File: src/rtl/stopwatch_pkg.sv
`default_nettype none
// ============================================================================
// Module      : stopwatch_pkg
// Description : Shared types and constants for the MM:SS stopwatch
//               controller: FSM state encoding, seconds wrap limit, BCD
//               digit width and a BCD split helper for wrap limits.
// Revision    : 1.0  initial release
// ============================================================================
package stopwatch_pkg;

    // Width of one BCD digit
    localparam int DIGIT_W = 4;

    // Highest seconds value before wrapping to 00
    localparam int SEC_MAX = 59;

    // Controller states, explicitly encoded
    typedef enum logic [1:0] {
        PAUSED = 2'd0,
        RUN    = 2'd1,
        ADJUST = 2'd2
    } state_t;

    // Tens digit of a 0..99 value
    function automatic logic [DIGIT_W-1:0] bcd_tens(input int v);
        return DIGIT_W'((v / 10) % 10);
    endfunction

    // Ones digit of a 0..99 value
    function automatic logic [DIGIT_W-1:0] bcd_ones(input int v);
        return DIGIT_W'(v % 10);
    endfunction

endpackage : stopwatch_pkg
`default_nettype wire

File: src/rtl/bcd_wrap_counter.sv
`default_nettype none
// ============================================================================
// Module      : bcd_wrap_counter
// Description : Two-digit BCD counter that wraps to 00 after reaching a
//               run-time wrap limit. Clear beats increment. The carry-out
//               is combinational so the next field can advance on the same
//               clock edge as this one wraps.
// Ports       : clk, rst      - clock, synchronous active-high reset
//               i_inc         - increment enable (one cycle)
//               i_clr         - synchronous clear to 00
//               i_lim_tens/ones - BCD wrap limit
//               o_tens/o_ones - registered BCD digits
//               o_carry       - high when this cycle's increment wraps
// Revision    : 1.0  initial release
// ============================================================================
module bcd_wrap_counter
    import stopwatch_pkg::*;
(
    input  logic               clk,
    input  logic               rst,
    input  logic               i_inc,
    input  logic               i_clr,
    input  logic [DIGIT_W-1:0] i_lim_tens,
    input  logic [DIGIT_W-1:0] i_lim_ones,
    output logic [DIGIT_W-1:0] o_tens,
    output logic [DIGIT_W-1:0] o_ones,
    output logic               o_carry
);

    localparam logic [DIGIT_W-1:0] c_NINE = DIGIT_W'(9);

    logic [DIGIT_W-1:0] r_tens;
    logic [DIGIT_W-1:0] r_ones;
    logic               w_at_limit;

    assign w_at_limit = (r_tens == i_lim_tens) && (r_ones == i_lim_ones);

    // A clear in the same cycle suppresses the carry, so the next field is
    // not bumped while everything is being zeroed.
    assign o_carry = i_inc & w_at_limit & ~i_clr;

    always_ff @(posedge clk) begin
        if (rst || i_clr) begin
            r_tens <= '0;
            r_ones <= '0;
        end else if (i_inc) begin
            if (w_at_limit) begin
                r_tens <= '0;
                r_ones <= '0;
            end else if (r_ones >= c_NINE) begin
                r_tens <= r_tens + DIGIT_W'(1);
                r_ones <= '0;
            end else begin
                r_ones <= r_ones + DIGIT_W'(1);
            end
        end
    end

    assign o_tens = r_tens;
    assign o_ones = r_ones;

endmodule : bcd_wrap_counter
`default_nettype wire

File: src/rtl/stopwatch_ctrl.sv
`default_nettype none
// ============================================================================
// Module      : stopwatch_ctrl
// Description : MM:SS stopwatch controller. Three-state FSM (PAUSED, RUN,
//               ADJUST) driving a seconds and a minutes BCD wrap counter.
//               RUN counts seconds on tick_1hz with carry into minutes;
//               ADJUST steps the selected field on tick_2hz with no carry
//               and blinks that field. Clock division is done elsewhere.
// Ports       : clk, rst            - clock, synchronous active-high reset
//               tick_1hz, tick_2hz  - one-cycle enables from the divider
//               blink               - blink phase level
//               pause_p, clear_p    - debounced button pulses
//               adj, sel            - adjust mode / field select (1 = sec)
//               min_t, min_o, sec_t, sec_o - BCD digits of MM:SS
//               blank_min, blank_sec - field blank requests
//               running             - 1 while in RUN
// Revision    : 1.0  initial release
// ============================================================================
module stopwatch_ctrl
    import stopwatch_pkg::*;
#(
    parameter int MAX_MIN = 59
) (
    input  logic               clk,
    input  logic               rst,
    input  logic               tick_1hz,
    input  logic               tick_2hz,
    input  logic               blink,
    input  logic               pause_p,
    input  logic               clear_p,
    input  logic               adj,
    input  logic               sel,
    output logic [DIGIT_W-1:0] min_t,
    output logic [DIGIT_W-1:0] min_o,
    output logic [DIGIT_W-1:0] sec_t,
    output logic [DIGIT_W-1:0] sec_o,
    output logic               blank_min,
    output logic               blank_sec,
    output logic               running
);

    localparam logic [DIGIT_W-1:0] c_SEC_LIM_T = bcd_tens(SEC_MAX);
    localparam logic [DIGIT_W-1:0] c_SEC_LIM_O = bcd_ones(SEC_MAX);
    localparam logic [DIGIT_W-1:0] c_MIN_LIM_T = bcd_tens(MAX_MIN);
    localparam logic [DIGIT_W-1:0] c_MIN_LIM_O = bcd_ones(MAX_MIN);

    state_t r_state;
    logic   r_running;
    logic   r_blank_min;
    logic   r_blank_sec;

    logic   w_sec_inc;
    logic   w_min_inc;
    logic   w_sec_carry;
    logic   w_min_carry;

    // adj wins over pause_p, so a pause pulse coinciding with adj=1 is lost.
    function automatic state_t next_state(input state_t cur, input logic a,
                                          input logic p);
        state_t nxt;
        nxt = cur;
        if (a) begin
            nxt = ADJUST;
        end else begin
            case (cur)
                PAUSED:  nxt = p ? RUN : PAUSED;
                RUN:     nxt = p ? PAUSED : RUN;
                ADJUST:  nxt = PAUSED;
                default: nxt = PAUSED;
            endcase
        end
        return nxt;
    endfunction

    // Increments depend on the current state only, so a pause in the same
    // cycle as a tick still lets that tick count.
    assign w_sec_inc = ((r_state == RUN)    & tick_1hz) |
                       ((r_state == ADJUST) & tick_2hz &  sel);
    assign w_min_inc = ((r_state == RUN)    & w_sec_carry) |
                       ((r_state == ADJUST) & tick_2hz & ~sel);

    // Outputs are registered from the state being entered, so running and
    // the blanks line up with the state on the same edge.
    always_ff @(posedge clk) begin
        if (rst) begin
            r_state     <= PAUSED;
            r_running   <= 1'b0;
            r_blank_min <= 1'b0;
            r_blank_sec <= 1'b0;
        end else begin
            r_state     <= next_state(r_state, adj, pause_p);
            r_running   <= (next_state(r_state, adj, pause_p) == RUN);
            r_blank_min <= (next_state(r_state, adj, pause_p) == ADJUST) &
                           blink & ~sel;
            r_blank_sec <= (next_state(r_state, adj, pause_p) == ADJUST) &
                           blink & sel;
        end
    end

    bcd_wrap_counter u_sec (
        .clk        (clk),
        .rst        (rst),
        .i_inc      (w_sec_inc),
        .i_clr      (clear_p),
        .i_lim_tens (c_SEC_LIM_T),
        .i_lim_ones (c_SEC_LIM_O),
        .o_tens     (sec_t),
        .o_ones     (sec_o),
        .o_carry    (w_sec_carry)
    );

    bcd_wrap_counter u_min (
        .clk        (clk),
        .rst        (rst),
        .i_inc      (w_min_inc),
        .i_clr      (clear_p),
        .i_lim_tens (c_MIN_LIM_T),
        .i_lim_ones (c_MIN_LIM_O),
        .o_tens     (min_t),
        .o_ones     (min_o),
        .o_carry    (w_min_carry)
    );

    // Minutes wrap silently; there is no hours field to carry into.
    logic w_unused;
    assign w_unused = w_min_carry;

    assign running   = r_running;
    assign blank_min = r_blank_min;
    assign blank_sec = r_blank_sec;

endmodule : stopwatch_ctrl
`default_nettype wire

File: config.mk
export PLATFORM = asap7
export DESIGN_NAME = stopwatch_ctrl
export DESIGN_NICKNAME = d
export VERILOG_FILES = /design/src/rtl/stopwatch_pkg.sv /design/src/rtl/bcd_wrap_counter.sv /design/src/rtl/stopwatch_ctrl.sv
export SDC_FILE = /design/constraint.sdc
export NUM_CORES = 1
export LEC_CHECK = 0
export ABC_AREA = 0
export ABC_CLOCK_PERIOD_IN_PS = 250
export BUFFER_PORTS_ARGS = -buffer_cell BUFx2_ASAP7_75t_R
export CAP_MARGIN = 20
export CORE_UTILIZATION = 25
export CORNER = BC
export DETAILED_ROUTE_END_ITERATION = 6
export PLACE_DENSITY = 0.44
export SLEW_MARGIN = 20
export SYNTH_ARGS = -nofsm -noshare
export SYNTH_HDL_FRONTEND = slang
export SYNTH_SLANG_ARGS = --single-unit
File: constraint.sdc
# times in ps, capacitances in fF
create_clock -name clk -period 250 [get_ports clk]
set_input_delay 75 -clock clk [delete_from_list [all_inputs] [get_ports clk]]
set_output_delay 75 -clock clk [all_outputs]
set_load 10 [all_outputs]
==> metrics.yaml, run 1 <==
synthDistinctLibCells: 27
antennaDiodeCount: 0
ys_warn_count: 1
synth-main-ff-cell: "DFFHQNx1"
nNetsFinal: 174
min_from: "r_state[1]"
layout-drive-gt1-share_pct: 42.07
finClkSkew_ps: 2.341
ff_latch_area_um2: 5.832
cts_resized: 0
drt_drc_violations_left: 0
cts-root-to-sink-buffers: 2
cts_htree_levels: 1
slowest_delay_ps: 55
grt_first_pass_wirelength_um: 544
viasPerCell: 5.518
grt-ovfl-total: 0
whs_ps: 44.37
multi_input_area_um2: 8.223
status: "complete, no violations"
regToRegSetupSlack_ps: 42
hold_path_depth: 1
synth_top_cell_area_share_pct: 37.38
vias: 1214
drtAntennaViolNets: 0
maxSlewHeadroom_pct: 79.65
r2r-end: "u_min.o_tens[1]"
crit_slowest_cell: "DFFHQNx1"
wl_per_cell_um: 1.477
cpLargestDelayFamily: "flip-flops"
fin_setup_tns_ps: 0
track_usage_pct: 4.265
finalHoldViolations: 0
reg2regPathDepth: 6
static-leakage-power_nw: 12.66
dp_hpwl_um: 253.3
firstDrtPassIters: 4
area_growth_pct: 25.42
core_um2: 59.19
ys_async_sr_fraction_pct: 0
max_cap_violations: 0
syn_area_um2: 15.60
final.min_clock_period_ps: 215.9
ys_top_cells_by_area: "DFFHQNx1 37%, AND3x1 11%, INVx1 6.7%"
r2r-start: "u_sec.o_ones[1]"
clock_sinks: 20
syn-num-nets: 142
fill_cells: 306
routed_wl_um: 325
die_w_um: 9.899
hp-class: "flop to flop"
setup_violations: 0
yosysTopAreaCell: "DFFHQNx1"
tightest_slew_ps: 65.11
port_buffers: 27
hold_buffers: 0
clk_pin_slew_worst_paths_ps: 27
cp.arrival_ps: 141
cts_tree: "done"
syn_inst: 133
slew_viol_final: 0
drtIter0Drc: 28
ys_seq_area_share_pct: 37.38
cp-end-kind: "output port"
stdcell_count: 220
peakVddDrop_uv: 2331
grt_pass1_vias: 1289
start_util_pct: 26.36
clock_latency_ps: 35
path_buf_inv: 2
holdPathEnd: "running"
dp_cells: 216
grt_max_degree: 14
final_core_util_pct: 33.05
dieArea_um2: 97.99
gp_congestion: 0.4848
cts-buffers-inserted: 3
critPathLaunchType: "flop"
fmax_mhz: 4631
synth.avg_cell_area_um2: 0.1173
cts_setup_buffers: 0
worstPathMaxFanout: 7
rsz0062_at_grt: "false"
die_height_um: 9.899
totalPowerFinal_mw: 0.2067
crit_chain: "INVx1 > BUFx2"
row_count: 28
crit_type: "flop to output port"
power_density_nw_per_um2: 10570
period_share_pct: 86.38
synth.ff_latch_count: 20
cts_root_buf: "BUFx2"
io_pins: 28
crit_required_ps: 175
[metal layers]
layer / up-vias / part of all wire [%] / GRT usage, % / routed length (µm)
M7: - / 0 / 0 / 0
M6: 0 / 0 / 0 / 0
M5: 0 / 4.0 / 1.421 / 13
M4: 15 / 7.7 / 2.150 / 25
M3: 56 / 48 / 8.700 / 157
M2: 633 / 40 / 8.507 / 129
M1: 510 / - / - / -
[per-stage QoR]
step | setup WS [ps] | instance area (µm²)
after floorplan | 28.90 | 15.60
after global placement | 15.82 | 19.23
after detailed placement | 13.59 | 19.23
after CTS | 32.13 | 19.57
after global routing | 26.26 | 19.57
final | 34.05 | 19.57
[layout by cell type, fill, tap and decap left out, drive strengths merged]
master	n
BUF	34
INV	28
AND3	20
DFFHQN	20
OA21	8
AO21	8
NOR2	7
AND2	6
OR4	6
XNOR2	4
AND4	4
OR2	4
OR3	4
NAND2	3
OA211	2
AO33	2
AO32	1
AO31	1
OAI21	1
OR5	1
[where the power goes]
part,switching [mW],leakage (nW),internal (mW),total [mW]
Clock,0.0396,0.217,0.0260,0.0656
Sequential,0.00109,3.29,0.121,0.122
Combinational,0.0108,9.15,0.00827,0.0191
[synthesized netlist by cell type (3+ instances only)]
cell / count
DFFHQNx1: 20
OA21x2: 8
OR2x2: 3
INVx1: 24
XNOR2x2: 4
AND4x1: 4
NOR2x1: 7
INVx2: 3
AND2x2: 6
OR4x1: 5
AND3x1: 20
AO21x1: 7
NAND2x1: 3
[worst max-delay path by stage]
stage	cells after the start	startpoint	endpoint	slack (ps)
floorplan	7	running	u_sec.o_tens[3]	29
global placement	7	tick_1hz	u_min.o_tens[1]	16
detailed placement	7	tick_1hz	u_min.o_tens[1]	14
CTS	2	u_min.o_ones[1]	min_o[1]	32
global route	2	u_min.o_ones[1]	min_o[1]	26
finish	2	u_min.o_ones[1]	min_o[1]	34
[state kept, by name, summed over array words and instances, names as in the netlist]
register,cells
u_min.o_ones,4
blank_sec,1
u_min.o_tens,4
running,1
u_sec.o_tens,4
u_sec.o_ones,4
blank_min,1
r_state,1
[worst reg2reg max path, delay by kind of cell, from the launching register on]
kind            cells  stage delay [ps]
simple gates        3               82
flops               1               61
buf+inv             1                9
compound gates      2               57
[cell families (layout without fill, tap and decap cells)]
logic type	Yosys count	in the layout	share of synthesized area, %
simple gates	55	55	32.43
buf+inv	31	62	9.907
compound gates	23	23	16.17
flops	20	20	37.38
xor+xnor	4	4	4.112
[cell type report]
| type | instances | share of cell area (%) |
|---|---|---|
| clock buffer | 4 | 1.714 |
| inverter | 28 | 6.706 |
| multi-input combinational | 82 | 42.03 |
| sequential | 20 | 29.81 |
| tap | 56 | 8.346 |
| timing repair buffer | 30 | 11.40 |
No activity file was read; power rests on OpenSTA's default activity.
==> inputs of run 2 (changes only) <==
- ABC_AREA: 0 -> 1
- PLACE_DENSITY: 0.44 -> 0.43
==> run 2 against run 1 <==
Sequential cell count stayed put. Via count grew 5.6%. Die area is 17% higher. Clock-buffer cell count decreased by 1. Sequential share of layout area down 4.3 points. Wire length grew 11%.
==> metrics.yaml, run 2 <==
ys_async_sr_fraction_pct: 0  # unchanged
cts_root_buf: "BUFx2"
syn_area_um2: 18.98  # +22%
cts_setup_buffers: 0  # unchanged
cts-buffers-inserted: 3  # unchanged
drt_drc_violations_left: 0  # unchanged
ys_warn_count: 1  # unchanged
cts_resized: 0  # unchanged
design_area_um2: 22.85  # +17%
critPathLaunchType: "flop"
grt_first_pass_wirelength_um: 596  # +9.6%
drtAntennaViolNets: 0  # unchanged
routed_wl_um: 361  # +11%
rsz0062_at_grt: "false"
multi_input_area_um2: 11.28  # +37%
cts_tree: "done"
syn-num-nets: 167  # +18%
grt-ovfl-total: 0  # unchanged
synth-main-ff-cell: "DFFHQNx1"
routed-wl-m4_um: 26  # +4.0%
drt-m2-wl_um: 142  # +10%
tightest_slew_ps: 81.64  # +16.53 ps
fmax_mhz: 4583  # -1.0%
yosysTopAreaCell: "DFFHQNx1"
dieArea_um2: 114.8  # +17%
synth_top_cell_area_share_pct: 30.72  # -6.7 points
finClkSkew_ps: 3.369  # +1.028 ps
syn_inst: 158  # +19%
final_core_util_pct: 31.59  # -1.5 points
clock_latency_ps: 36  # +2 ps
synth.avg_cell_area_um2: 0.1201  # +2.4%
port_buffers: 27  # unchanged
track_usage_pct: 4.178  # -0.087 points
power_density_nw_per_um2: 9159  # -13%
antennaDiodeCount: 0  # unchanged
slew_viol_final: 0  # unchanged
ys_top_cells_by_area: "DFFHQNx1 31%, NOR2x1 9.2%, NAND3x1 8.4%"
ff_latch_area_um2: 5.832  # unchanged
viasPerCell: 5.169  # -6.3%
drtIter0Drc: 30  # +7.1%
totalPowerFinal_mw: 0.2092  # +1.2%
final.min_clock_period_ps: 218.2  # +2.250 ps
cts-root-to-sink-buffers: 2  # unchanged
clk_pin_slew_worst_paths_ps: 30  # +3 ps
fill_cells: 364  # +19%
crit_type: "flop to output port"
grt_pass1_vias: 1350  # +4.7%
period_share_pct: 87.28  # +0.90 points
top_usage_layer: "M2"
die_height_um: 10.71  # +8.2%
static-leakage-power_nw: 13.44  # +6.2%
hp-class: "input pin to flop"
synth_top_cells_by_count: "27 x INVx1, 20 x DFFHQNx1, 20 x NOR2x1"
hold_buffers: 0  # unchanged
firstDrtPassIters: 4  # unchanged
worstPathMaxFanout: 5  # -2
nNetsFinal: 196  # +13%
gr-usage-m3_pct: 8.292  # -0.41 points
place_area_um2: 22.56  # +17%
crit_required_ps: 175  # about the same
row_count: 31  # +11%
start_util_pct: 26.25  # -0.11 points
status: "complete, no violations"
final_cell_mix: "30 x BUFx2, 27 x INVx1, 20 x NOR2x1, 20 x DFFHQNx1, 16 x NAND2x1"
io_pins: 28  # unchanged
fin_setup_tns_ps: 0  # unchanged
die_w_um: 10.71  # +8.2%
wl_m3_um: 174  # +11%
grt_max_degree: 13  # -1
layout_commonest_cell: "BUFx2"
max_cap_violations: 0  # unchanged
synthDistinctLibCells: 21  # -22%
finalHoldViolations: 0  # unchanged
setup_violations: 0  # unchanged
dp_cells: 244  # +13%
stdcell_count: 248  # +13%
peakVddDrop_uv: 2507  # +7.6%
dp_hpwl_um: 295.8  # +17%
synth.ff_latch_count: 20  # unchanged
cp-end-kind: "output port"
maxSlewHeadroom_pct: 74.49  # -5.2 points
ys_seq_area_share_pct: 30.72  # -6.7 points
core_um2: 72.32  # +22%
yosysMostFrequentCell: "INVx1"
area_growth_pct: 20.35
gr-usage-m2_pct: 8.481  # -0.026 points
clock_sinks: 20  # unchanged
gp_congestion: 0.5223  # +7.7%
cts_htree_levels: 1  # unchanged
cp.arrival_ps: 143  # +2 ps
vias: 1282  # +5.6%
wl_per_cell_um: 1.456  # -1.5%
layout-drive-gt1-share_pct: 30.11  # -12 points
use_m4_pct: 1.947  # -0.20 points
-- run 2: area by class of cell --
type	instances	area share, %
Clock buffer	3	0.9572
Clock inverter	1	0.3191
Inverter	33	6.892
Multi-Input combinational cell	101	49.39
Sequential cell	20	25.53
Tap cell	62	7.913
Timing Repair Buffer	28	8.998
-- run 2: critical path: stages (launching register included) --
cell and delay (ps):
DFFHQNx1 56, INVx1 20, BUFx2 30
-- run 2: per-layer routing --
metal  up-vias  part of all wire, %
M1         550                    -
M2         663                   39
M3          51                   48
M4          18                  7.2
M5           0                  5.0
M6           0                    0
M7           -                    0
-- run 2: stage by stage --
| step | setup slack (ps) | hold slack (ps) |
|---|---|---|
| 2_1_floorplan | 48.98 | 46.02 |
| 3_3_place_gp | 30.04 | 49.44 |
| 3_5_place_dp | 28.92 | 48.72 |
| 4_1_cts | 30.51 | 45.27 |
| 5_1_grt | 26.45 | 44.90 |
| 6_report | 31.80 | 46.49 |
-- run 2: report_power, final --
part           switching, mW  leakage (nW)  internal (mW)  total [mW]
logic                 0.0151          9.97        0.00851      0.0236
registers            0.00219          3.29          0.121       0.123
clock network         0.0435         0.179         0.0187      0.0622
-- run 2: logic make-up (layout without fill, tap and decap cells) --
group | count (synthesis) | count (layout) | share of synthesized area (%)
compound gates | 31 | 31 | 18.20
xor+xnor | 9 | 9 | 7.604
buf+inv | 37 | 65 | 9.831
flops | 20 | 20 | 30.72
simple gates | 61 | 61 | 33.64
-- run 2: worst paths after layout --
check                        from              end  slack (ps)  depth (start not counted)
hold / removal              blink        blank_min          46                          2
setup reg to reg       r_state[1]  u_min.o_ones[0]          56                          7
hold reg to reg   u_sec.o_tens[0]  u_sec.o_tens[0]          49                          1
setup / recovery  u_sec.o_tens[0]         sec_t[0]          32                          2
